**src/rtl/fixed_divider_q11_pkg.sv**
```systemverilog
// Shared fixed-point definitions for the accelerator datapath (16Q11 default).
package fixed_divider_q11_pkg;

  localparam int unsigned DWIDTH = 16;
  localparam int unsigned QWIDTH = 11;

  typedef enum logic [1:0] {
    S_IDLE  = 2'd0,
    S_CALC  = 2'd1,
    S_ROUND = 2'd2,
    S_DONE  = 2'd3
  } div_state_t;

  // Largest positive two's-complement value for a given width (0x7FFF for 16).
  function automatic logic [31:0] sat_pos(input int unsigned w);
    return (32'h1 << (w - 1)) - 32'h1;
  endfunction

  // Most negative two's-complement value for a given width (0x8000 for 16).
  function automatic logic [31:0] sat_neg(input int unsigned w);
    return 32'h1 << (w - 1);
  endfunction

endpackage

```
**src/rtl/fixed_divider_q11_round_sat.sv**
```systemverilog
// Raw magnitude quotient (one extra fractional bit) plus sign -> rounded,
// saturated signed result. Rounding is half away from zero on the magnitude.
module fixed_divider_q11_round_sat
  import fixed_divider_q11_pkg::*;
#(
  parameter int unsigned dwidth = DWIDTH,
  parameter int unsigned qw     = DWIDTH + QWIDTH + 1
) (
  input  logic [qw-1:0]     i_q,
  input  logic              i_sign,
  output logic [dwidth-1:0] o_dout
);

  localparam logic [dwidth-1:0] SAT_P   = dwidth'(sat_pos(dwidth));
  localparam logic [dwidth-1:0] SAT_N   = dwidth'(sat_neg(dwidth));
  localparam logic [qw-1:0]     MAG_POS = {{(qw-dwidth+1){1'b0}}, {(dwidth-1){1'b1}}};
  localparam logic [qw-1:0]     MAG_NEG = MAG_POS + {{(qw-1){1'b0}}, 1'b1};

  logic [qw-1:0] w_mag;

  // Drop the guard bit, add it back as the rounding increment, then clamp.
  always_comb begin
    w_mag  = (i_q >> 1) + {{(qw-1){1'b0}}, i_q[0]};
    o_dout = '0;
    if (w_mag == '0) begin
      o_dout = '0;
    end else if (!i_sign) begin
      o_dout = (w_mag > MAG_POS) ? SAT_P : w_mag[dwidth-1:0];
    end else begin
      o_dout = (w_mag > MAG_NEG) ? SAT_N : -w_mag[dwidth-1:0];
    end
  end

endmodule

```
**src/rtl/fixed_divider_q11.sv**
```systemverilog
// Sequential signed fixed-point divider, dout = din / win in Q(qwidth).
// Restoring division on magnitudes, one quotient bit per cycle, then a
// single rounding/saturation cycle. Valid/ready on both sides.
module fixed_divider_q11
  import fixed_divider_q11_pkg::*;
#(
  parameter int unsigned dwidth = DWIDTH,
  parameter int unsigned qwidth = QWIDTH
) (
  input  logic              clk,
  input  logic              rst,
  input  logic              in_valid,
  output logic              in_ready,
  input  logic [dwidth-1:0] din,
  input  logic [dwidth-1:0] win,
  output logic              out_valid,
  input  logic              out_ready,
  output logic [dwidth-1:0] dout,
  output logic              div_zero
);

  localparam int unsigned N  = dwidth + qwidth + 1;
  localparam int unsigned CW = $clog2(N);
  localparam logic [dwidth-1:0] SAT_P = dwidth'(sat_pos(dwidth));
  localparam logic [dwidth-1:0] SAT_N = dwidth'(sat_neg(dwidth));

  div_state_t        r_state;
  logic [CW-1:0]     r_cnt;
  logic [N-1:0]      r_num;
  logic [N-1:0]      r_quo;
  logic [dwidth:0]   r_rem;
  logic [dwidth-1:0] r_div;
  logic              r_sign;
  logic [dwidth-1:0] r_dout;
  logic              r_div_zero;
  logic              r_out_valid;

  logic [dwidth-1:0] w_din_abs;
  logic [dwidth-1:0] w_win_abs;
  logic [dwidth:0]   w_rem_sh;
  logic [dwidth:0]   w_sub;
  logic              w_ge;
  logic [dwidth-1:0] w_rs_dout;

  // Operand magnitudes (|-2^(dwidth-1)| still fits as unsigned) and the
  // trial subtraction for the current quotient bit.
  always_comb begin
    w_din_abs = din[dwidth-1] ? -din : din;
    w_win_abs = win[dwidth-1] ? -win : win;
    w_rem_sh  = {r_rem[dwidth-1:0], r_num[N-1]};
    w_sub     = w_rem_sh - {1'b0, r_div};
    w_ge      = (w_rem_sh >= {1'b0, r_div});
  end

  fixed_divider_q11_round_sat #(
    .dwidth (dwidth),
    .qw     (N)
  ) u_round_sat (
    .i_q    (r_quo),
    .i_sign (r_sign),
    .o_dout (w_rs_dout)
  );

  // Control FSM and datapath registers; all outputs registered.
  always_ff @(posedge clk) begin
    if (rst) begin
      r_state     <= S_IDLE;
      r_cnt       <= '0;
      r_num       <= '0;
      r_quo       <= '0;
      r_rem       <= '0;
      r_div       <= '0;
      r_sign      <= 1'b0;
      r_dout      <= '0;
      r_div_zero  <= 1'b0;
      r_out_valid <= 1'b0;
    end else begin
      case (r_state)
        S_IDLE: begin
          if (in_valid) begin
            r_sign <= din[dwidth-1] ^ win[dwidth-1];
            r_div  <= w_win_abs;
            r_num  <= {w_din_abs, {(qwidth+1){1'b0}}};
            r_quo  <= '0;
            r_rem  <= '0;
            r_cnt  <= CW'(N - 1);
            if (win == '0) begin
              r_dout      <= din[dwidth-1] ? SAT_N : SAT_P;
              r_div_zero  <= 1'b1;
              r_out_valid <= 1'b1;
              r_state     <= S_DONE;
            end else begin
              r_state <= S_CALC;
            end
          end
        end
        S_CALC: begin
          r_rem <= w_ge ? w_sub : w_rem_sh;
          r_quo <= {r_quo[N-2:0], w_ge};
          r_num <= {r_num[N-2:0], 1'b0};
          if (r_cnt == '0) begin
            r_state <= S_ROUND;
          end else begin
            r_cnt <= r_cnt - CW'(1);
          end
        end
        S_ROUND: begin
          r_dout      <= w_rs_dout;
          r_div_zero  <= 1'b0;
          r_out_valid <= 1'b1;
          r_state     <= S_DONE;
        end
        S_DONE: begin
          if (out_ready) begin
            r_out_valid <= 1'b0;
            r_state     <= S_IDLE;
          end
        end
        default: r_state <= S_IDLE;
      endcase
    end
  end

  assign in_ready  = (r_state == S_IDLE);
  assign out_valid = r_out_valid;
  assign dout      = r_dout;
  assign div_zero  = r_div_zero;

endmodule

```
**config.mk**
```make
export PLATFORM = ihp-sg13g2
export DESIGN_NAME = fixed_divider_q11
export DESIGN_NICKNAME = d
export VERILOG_FILES = /design/src/rtl/fixed_divider_q11_pkg.sv /design/src/rtl/fixed_divider_q11_round_sat.sv /design/src/rtl/fixed_divider_q11.sv
export SDC_FILE = /design/constraint.sdc
export NUM_CORES = 1
export LEC_CHECK = 0
export BUFFER_PORTS_ARGS = -buffer_cell sg13g2_buf_2
export CORE_ASPECT_RATIO = 0.8
export CORE_UTILIZATION = 40
export DETAILED_ROUTE_END_ITERATION = 7
export HOLD_SLACK_MARGIN = 0.06
export PLACE_DENSITY_LB_ADDON = 0.3
export SYNTH_ARGS = -nofsm -noshare
export SYNTH_HDL_FRONTEND = slang
export SYNTH_SLANG_ARGS = --single-unit
```
**constraint.sdc**
```tcl
create_clock -name clk -period 3.5 [get_ports clk]
set_clock_uncertainty 0.2 [all_clocks]
set_input_delay 0 -clock clk [delete_from_list [all_inputs] [get_ports clk]]
set_output_delay 0 -clock clk [all_outputs]
set_load 0.01 [all_outputs]
```
==> results of run 1 <==
==> state kept, by name (all words and copies together) (netlist names) <==
signal,flops
div_zero,1
r_rem,16
r_quo,28
r_div,16
out_valid,1
dout,16
r_state,2
r_num,16
r_sign,1
r_cnt,5
==> worst paths after layout <==
kind,startpoint,end,cells past startpoint
min reg2reg,out_valid$_SDFFE_PP0P_,out_valid$_SDFFE_PP0P_,2
max reg2reg,r_rem[0]$_SDFFE_PP0P_,r_rem[10]$_SDFFE_PP0P_,11
max,win[0],dout[6]$_SDFFE_PP0P_,12
min,rst,r_num[15]$_SDFFE_PP0P_,3
==> metal layers <==
metal / up-vias / share of wire (%) / global-route usage (%) / wire [um]
Metal1: 3643 / - / - / -
Metal2: 3146 / 50 / 16.5 / 12600
Metal3: 93 / 48 / 13.3 / 12300
Metal4: 0 / 1.8 / 0.188 / 454
Metal5: - / 0 / 0 / 0
==> layout by cell type (no fill, tap or decap), types with 40 or more instances in the layout <==
cell type      instances
a21oi_1               69
a22oi_1               60
buf_1                 65
buf_2                 54
dfrbpq_1             102
dlygate4sd3_1         61
inv_1                 53
nand2_1               51
nand3_1               47
nor2_1               118
nor3_1                49
o21ai_1               72
tiehi                102
xnor2_1               40
==> cell type report <==
class                      instances  area (um2)  share of cell area [%]
inverter                          43         234                    1.51
timing repair buffer             180        1960                    12.6
multi-input combinational        695        6750                    43.6
tie                              102         740                    4.78
clock buffer                      17         749                    4.84
clock inverter                    10        54.4                   0.352
sequential                       102        5000                    32.3
==> report_power, final <==
part | total (mW) | internal, mW | switching [mW]
clock network | 1.05 | 0.693 | 0.356
logic | 0.640 | 0.260 | 0.380
registers | 1.75 | 1.70 | 0.0498
total | 3.44 | 2.65 | 0.785
==> metrics by stage <==
step,cells,worst slack [ns]
after global placement,1061,0.883
final,1149,0.738
after floorplan,1029,1.43
after detailed placement,1061,0.853
after global routing,1149,0.567
after CTS,1149,0.803
==> cell families (layout without fill, tap and decap cells) <==
| family | Yosys count | after routing | synth area share [%] |
|---|---|---|---|
| buffers and inverters | 130 | 250 | 7.70 |
| XOR/XNOR | 51 | 51 | 5.82 |
| flip-flops | 102 | 102 | 39.3 |
| multiplexers | 1 | 1 | 0.143 |
| AO/OA/AOI/OAI | 231 | 231 | 18.5 |
| AND/OR/NAND/NOR | 412 | 412 | 28.6 |
| other | 1 | 102 | 0.0570 |
==> critical path: cells and delay by family <==
kind                   cells  cell delay (ns)
buffers and inverters      4             0.83
AO/OA/AOI/OAI              2             0.42
AND/OR/NAND/NOR            6             1.47
==> what timing repair did <==
| item | CTS | global route |
|---|---|---|
| resized for setup | 0 | 0 |
| endpoints found under the hold margin | 55 | 0 |
| hold buffers | 61 | 0 |
| setup buffers | 0 | 0 |
==> results.md, run 1 <==
- Ys flop type: dfrbpq_1
- Flop-to-flop setup slack: 0.82 ns
- Part of the cycle the worst path needs: 78.9%
- Die area: 0.0456 mm2
- Data arrival, critical path: 2.72 ns
- Post-synthesis sequential area ratio: 39.3%
- Routed wire length: 25300 um
- # diodes: 0
- CP Launch Type: input pin
- DR vias: 6882
- Area Growth Syn to Fin: 21.6%
- IO Port Bufs: 54
- Area share of the largest cell type after synthesis: 39.3%
- CP max-delay cell: dlygate4sd3_1
- Overall power: 3.44 mW
- Largest net degree at the start of global routing: 17
- Post-synth cell types: 35
- Post-synth top cells: 118 x nor2_1, 102 x dfrbpq_1, 72 x o21ai_1
- Pwr per Cell Area: 222 mW/mm2
- CTS tree: done
- Setup CP Type: in -> reg
- H-tree levels: 4
- Tap cells: 0
- Leakage: 1040 nW
- Status: finished with violations
- CP Capture Type: flop
- Num CTS Buffers: 17
- Setup TNS: 0 ns
- Total Routing Usage GR: 7.43%
- Share of cells above drive strength 1: 6.70%
- DRC: 0
- Number of global-route vias before repair: 7024
- Synth Instances: 928
- # clock sinks: 102
- Core area: 0.0308 mm2
- Initial antenna violation count: 0
- Max clock buf depth: 2
- Congestion Overflow GR: 0
- Worst Tran Pin Value: 0.415 ns
- Placement Rows: 41
- Fin area: 0.0155 mm2
- Die W: 234 um
- Initial core utilization: 41.3%
- Synth Register Bits: 102
- First-pass GRT wire length: 41200 um
- Post-route antenna net violation count: 0
- Slowest cell delay on critical path: 0.37 ns
- Yosys warns: 1
- Io pins: 55
- Hold Crit Class: in -> reg
- Maximum operating frequency: 0.362 GHz
- Filler instances: 1800
- Max-fanout violation count: 1
- Root buf cell: buf_8
- Failing checks: max-fanout violations
- MaxCap Viol Count: 0
- Final nets: 1177
- Fin util: 50.3%
- Clock Pin Slew Worst Setup and Hold Paths: 0.03 ns
- Max_slew headroom: 83.4%
- First-pass detailed-route iteration total: 4
- Post-DP HPWL: 19000 um
- Crit path time final: 2.76 ns
- DR vias/cell: 5.99
- Most common cell in the netlist: nor2_1
- Cell breakdown of the critical path: dlygate4sd3_1 -> buf_2 -> or4_1 -> nor4_2 -> nand4_1 -> nor4_1 -> nand2b_1 -> nor4_1 -> o21ai_1 -> buf_1 -> buf_1 -> a221oi_1
- Leading area contributor after synthesis: dfrbpq_1
- Crit Path Max Fanout: 8
- Worst skew pair latency: 0.31 ns
- Synth top area cells: dfrbpq_1 39%, nor2_1 6.7%, o21ai_1 5.1%, a22oi_1 5.1%, a21oi_1 4.9%
- Mean routed wirelength per cell: 22.1 um
- Die Span Y: 195 um
- Final hold slack: 0.0932 ns
- Unrepaired setup endpoints after global routing: false
- Cell area after synthesis: 0.0127 mm2
- Mean Syn Cell Area: 13.7 um2
- Area after DPL: 0.0137 mm2
- Final setup vio count: 0
- 1st-iter DRT viols: 315
- Worst VDD drop: 3.62 mV
- Count of pins over their slew limit: 0
- Worst Path Required: 3.45 ns
- Placer Congestion: 0.514
- Fin. Hold Viols: 0
(Power assumes the default switching activity.)
==> inputs of run 2 (changes only) <==
==> constraint.sdc (replaced) <==
create_clock -name clk -period 2.5 [get_ports clk]
set_clock_uncertainty 0.2 [all_clocks]
set_input_delay 0 -clock clk [delete_from_list [all_inputs] [get_ports clk]]
set_output_delay 0 -clock clk [all_outputs]
set_load 0.01 [all_outputs]
==> results.md, run 2 (synthesized netlist as in run 1, its figures left out) <==
- Die W: 234 um
- CP max-delay cell: dlygate4sd3_1
- Highest metal used: Metal5
- Filler instances: 1792
- Cell breakdown of the critical path: dlygate4sd3_1 -> buf_2 -> nor4_2 -> nand3_1 -> or3_1 -> nor3_1 -> nand2b_1 -> o21ai_1 -> xnor2_1 -> dlygate4sd3_1 -> nand2_1 -> a21oi_1 -> dlygate4sd3_1
- Die area: 0.0456 mm2
- Count of pins over their slew limit: 0
- Max reg flops: 28
- Part of the cycle the worst path needs: 96.1%
- Worst VDD drop: 4.43 mV
- Setup CP Type: in -> reg
- Placement Rows: 41
- Slowest cell delay on critical path: 0.38 ns
- DR vias: 6970
- Initial core utilization: 41.3%
- Initial antenna violation count: 0
- Mean routed wirelength per cell: 21.8 um
- Routed wire length: 26000 um
- IO Port Bufs: 54
- CTS tree: done
- Post-Place Cells: 1077
- Flop-to-flop setup slack: 0.15 ns
- Total Routing Usage GR: 7.61%
- Crit path buf inv count: 4
- Root buf cell: buf_8
- Post-route antenna net violation count: 0
- Most frequent cells in the layout: 117 x nor2_1, 102 x dfrbpq_1, 102 x tiehi, 81 x dlygate4sd3_1, 81 x buf_1
- Placer Congestion: 0.515
- First-pass GRT wire length: 42500 um
- MaxCap Viol Count: 0
- Worst Path Required: 2.48 ns
- Setup WS post-layout: 0.0987 ns
- Most used cell, CP: dlygate4sd3_1
- Crit path time final: 2.40 ns
- Metal2 wire length: 12500 um
- Final setup vio count: 0
- DRC: 0
- Max-fanout violation count: 1
- 1st-iter DRT viols: 321
- Kind of cell adding the most delay to the critical path: buffers and inverters
- Failing checks: max-fanout violations
- Maximum operating frequency: 0.416 GHz
- Number of global-route vias before repair: 7186
- Worst slack, placed: 0.0420 ns
- Fin cells: 1191
- Share of cells above drive strength 1: 7.30%
- Fin area: 0.0160 mm2
- Worst Tran Pin Value: 0.391 ns
- First-pass detailed-route iteration total: 5
- Core area: 0.0308 mm2
- Fin. Hold Viols: 0
- Max clock buf depth: 2
- # diodes: 0
- # clock sinks: 102
- Final nets: 1219
- Fin util: 52.0%
- Metal3 WL post-DR: 12800 um
- Post-DP HPWL: 19100 um
- Area after DPL: 0.0138 mm2
- Leakage: 1010 nW
- Area Growth Syn to Fin: 25.9%
- CP Launch Type: input pin
- DR vias/cell: 5.85
- Die Span Y: 195 um
- Setup TNS: 0 ns
- Commonest non-fill, non-tap cell in the layout: nor2_1
- Tap cells: 0
- Worst skew pair latency: 0.30 ns
- Congestion Overflow GR: 0
- Max_slew headroom: 84.4%
- Pwr per Cell Area: 304 mW/mm2
- Data arrival, critical path: 2.39 ns
- CP Capture Type: flop
- Status: finished with violations
- Io pins: 55
- Routed wl Metal4: 646 um
- Hold Crit Class: reg -> reg
- H-tree levels: 4
- Largest net degree at the start of global routing: 17
- Clock Pin Slew Worst Setup and Hold Paths: 0.03 ns
- Register with the most flip-flops: r_quo
- Crit Path Max Fanout: 5
- Num CTS Buffers: 17
run 2: worst min-delay path: stages, from the launching register on:
cell and delay, ns:
dfrbpq_1 0.18, inv_1 0.03, a21oi_1 0.05
run 2: cell type report:
type | instances | area, um2 | area share, %
inverter | 43 | 234 | 1.46
tie | 102 | 740 | 4.62
timing repair buffer | 222 | 2470 | 15.4
sequential | 102 | 5000 | 31.2
clock buffer | 17 | 749 | 4.68
multi-input combinational | 695 | 6770 | 42.3
clock inverter | 10 | 54.4 | 0.340
run 2: stage by stage:
step | hold slack, ns | power, mW
global route | 0.118 | 5.09
floorplan | -0.0942 | 3.07
finish | 0.0908 | 4.88
CTS | 0.0980 | 4.89
detailed placement | -0.0294 | 3.29
global placement | -0.0223 | 3.28
run 2: final timing paths:
path	from	depth (start not counted)	endpoint
worst max-delay path	din[0]	13	r_num[25]$_SDFFE_PP0P_
worst min-delay path	out_valid$_SDFFE_PP0P_	2	out_valid$_SDFFE_PP0P_
worst max register to register	r_state[0]$_SDFFE_PP0P_	9	r_num[27]$_SDFFE_PP0P_
worst min register to register	out_valid$_SDFFE_PP0P_	2	out_valid$_SDFFE_PP0P_
run 2: repair_timing:
action                     in CTS  in global routing
hold buffers                   81                  0
hold endpoints to repair       57                  0
setup buffers                   0                  6
setup endpoints to repair       0                 24
gates resized for setup         0                  4
run 2: power breakdown:
group / internal (mW) / total, mW / switching (mW)
Combinational: 0.422 / 0.958 / 0.537
Clock: 0.971 / 1.48 / 0.506
Sequential: 2.37 / 2.44 / 0.0692
run 2: layer usage:
layer,global-route usage [%],vias up
Metal5,0,-
Metal4,0.150,4
Metal3,13.7,111
Metal2,16.8,3130
Metal1,-,3725
==> inputs of run 3 (changes only) <==
--- a/config.mk
+++ b/config.mk
@@ -6,7 +6,6 @@
 export NUM_CORES = 1
 export LEC_CHECK = 0
 export BUFFER_PORTS_ARGS = -buffer_cell sg13g2_buf_2
-export CORE_ASPECT_RATIO = 0.8
 export CORE_UTILIZATION = 40
 export DETAILED_ROUTE_END_ITERATION = 7
 export HOLD_SLACK_MARGIN = 0.06
==> results.md, run 3 (synthesized netlist as in run 1, its figures left out) <==
- Setup TNS: 0 ns
- Most used cell, CP: dlygate4sd3_1
- Setup CP Type: in -> reg
- Clock power frac: 30.2%
- Placement Rows: 46
- IO Port Bufs: 54
- End of the worst hold path: out_valid$_SDFFE_PP0P_
- Filler instances: 1796
- Root buf cell: buf_8
- Flop pwr share: 50.4%
- Post-DP HPWL: 19400 um
- Cell breakdown of the critical path: dlygate4sd3_1 -> buf_2 -> nor4_2 -> nand4_1 -> nor4_2 -> nand2b_1 -> nor2_1 -> nand3_1 -> dlygate4sd3_1 -> a21oi_1 -> dlygate4sd3_1
- Maximum operating frequency: 0.422 GHz
- MaxCap Viol Count: 0
- Hold Crit Class: reg -> reg
- Flop-to-flop setup slack: 0.26 ns
- Leakage: 1030 nW
- Worst Tran Pin Value: 0.326 ns
- Slowest cell delay on critical path: 0.44 ns
- Sw Share: 22.7%
- Overall power: 4.85 mW
- Die W: 213 um
- Crit path time final: 2.37 ns
- DR vias/cell: 5.91
- Initial antenna violation count: 0
- DR vias: 6963
- Initial core utilization: 41.1%
- Num CTS Buffers: 17
- CP Capture Type: flop
- Final hold slack: 0.0922 ns
- Io pins: 55
- Final nets: 1206
- Pint: 3.75 mW
- First-pass detailed-route iteration total: 5
- Failing checks: max-fanout violations
- Most frequent cells in the layout: 118 x nor2_1, 102 x dfrbpq_1, 102 x tiehi, 79 x buf_1, 74 x dlygate4sd3_1
- GR Util Metal3: 13.0%
- Count of pins over their slew limit: 0
- Die Span Y: 213 um
- CTS tree: done
- CP Launch Type: input pin
- Final setup vio count: 0
- Worst skew pair latency: 0.30 ns
- Busiest grt layer: Metal2
- Crit path buf inv count: 4
- Register with the most flip-flops: r_quo
- Core area: 0.0310 mm2
- Worst VDD drop: 5.86 mV
- Largest net degree at the start of global routing: 17
- Total Routing Usage GR: 7.69%
- Status: finished with violations
- GRT Metal2 Usage: 18.2%
- Fin area: 0.0159 mm2
- Die area: 0.0455 mm2
- Max reg flops: 28
- Crit Path Max Fanout: 4
- Tap cells: 0
- Clock Pin Slew Worst Setup and Hold Paths: 0.03 ns
- R2R depth: 12
- Max_slew headroom: 87.0%
- # diodes: 0
- Commonest non-fill, non-tap cell in the layout: nor2_1
- Part of the cycle the worst path needs: 94.9%
- Mean routed wirelength per cell: 22.0 um
- Fin cells: 1178
- Area after DPL: 0.0138 mm2
- Congestion Overflow GR: 0
- Hold Path Depth: 2
- Share of cells above drive strength 1: 6.96%
- Net switching power figure: 1.10 mW
- R2R Path Start: r_rem[0]$_SDFFE_PP0P_
- Max clock buf depth: 2
- FF-to-FF End: r_rem[6]$_SDFFE_PP0P_
- Post-route antenna net violation count: 0
- Pwr per Cell Area: 306 mW/mm2
- # clock sinks: 102
- Grt Metal4 use: 0.00969%
- Area Growth Syn to Fin: 24.5%
- Placer Congestion: 0.493
- Combinational Power Share: 19.4%
- First-pass GRT wire length: 42100 um
- Kind of cell adding the most delay to the critical path: buffers and inverters
- Fin. Hold Viols: 0
- Unrepaired setup endpoints after global routing: false
- Max-fanout violation count: 1
- DRC: 0
- Hold_sp: out_valid$_SDFFE_PP0P_
- Routed wire length: 25900 um
- CP max-delay cell: dlygate4sd3_1
- Post-Place Cells: 1073
- H-tree levels: 4
- Worst Path Required: 2.48 ns
- Data arrival, critical path: 2.35 ns
- Worst Setup SP: win[4]
- 1st-iter DRT viols: 275
- Number of global-route vias before repair: 6995
[run 3: per-layer routing]
layer,up-vias,routed length (um)
Metal3,101,12200
Metal5,-,0
Metal4,0,473
Metal1,3707,-
Metal2,3155,13200
[run 3: through the flow]
stage / utilization [%] / setup slack, ns
2_1_floorplan: - / 0.434
3_3_place_gp: 44.5 / 0.264
3_5_place_dp: 44.5 / 0.221
4_1_cts: 51.0 / 0.157
5_1_grt: 51.2 / 0.00185
6_report: 51.2 / 0.128
[run 3: worst max-delay path by stage]
stage                                   endpoint  slack, ns  cells after the start
after floorplan            dout[10]$_SDFFE_PP0P_       0.43                     14
after global placement      dout[2]$_SDFFE_PP0P_       0.26                     10
after detailed placement    dout[1]$_SDFFE_PP0P_       0.22                     10
after CTS                  div_zero$_SDFFE_PP0P_       0.16                     12
after global routing       r_rem[6]$_SDFFE_PP0P_      0.002                     12
final                     r_div[15]$_SDFFE_PP0P_       0.13                     11
[run 3: area by class of cell]
cell class	count	area [um2]	area share (%)
multi-input cells	695	6770	42.7
flip-flops and latches	102	5000	31.5
repair buffers	209	2300	14.5
clock buffers	17	749	4.73
tie cells	102	740	4.67
inverters	43	234	1.48
clock inverters	10	54.4	0.343
[run 3: power by group through the flow]
stage	Clock, mW	Combinational, mW	Sequential [mW]
floorplan	0	0.635	2.44
global placement	0	0.813	2.47
detailed placement	0	0.821	2.47
CTS	1.50	0.924	2.45
global route	1.55	1.05	2.46
finish	1.47	0.940	2.45
[run 3: tightest hold or removal path: stages, from the launching register on]
cell      delay [ns]
dfrbpq_1        0.18
inv_1           0.03
a21oi_1         0.05
[run 3: timing repair]
| item | 4_1_cts | 5_1_grt |
|---|---|---|
| hold buffers | 74 | 0 |
| endpoints found under the setup margin | 0 | 13 |
| hold endpoints to repair | 78 | 0 |
| setup buffers | 0 | 4 |
| resized for setup | 0 | 3 |
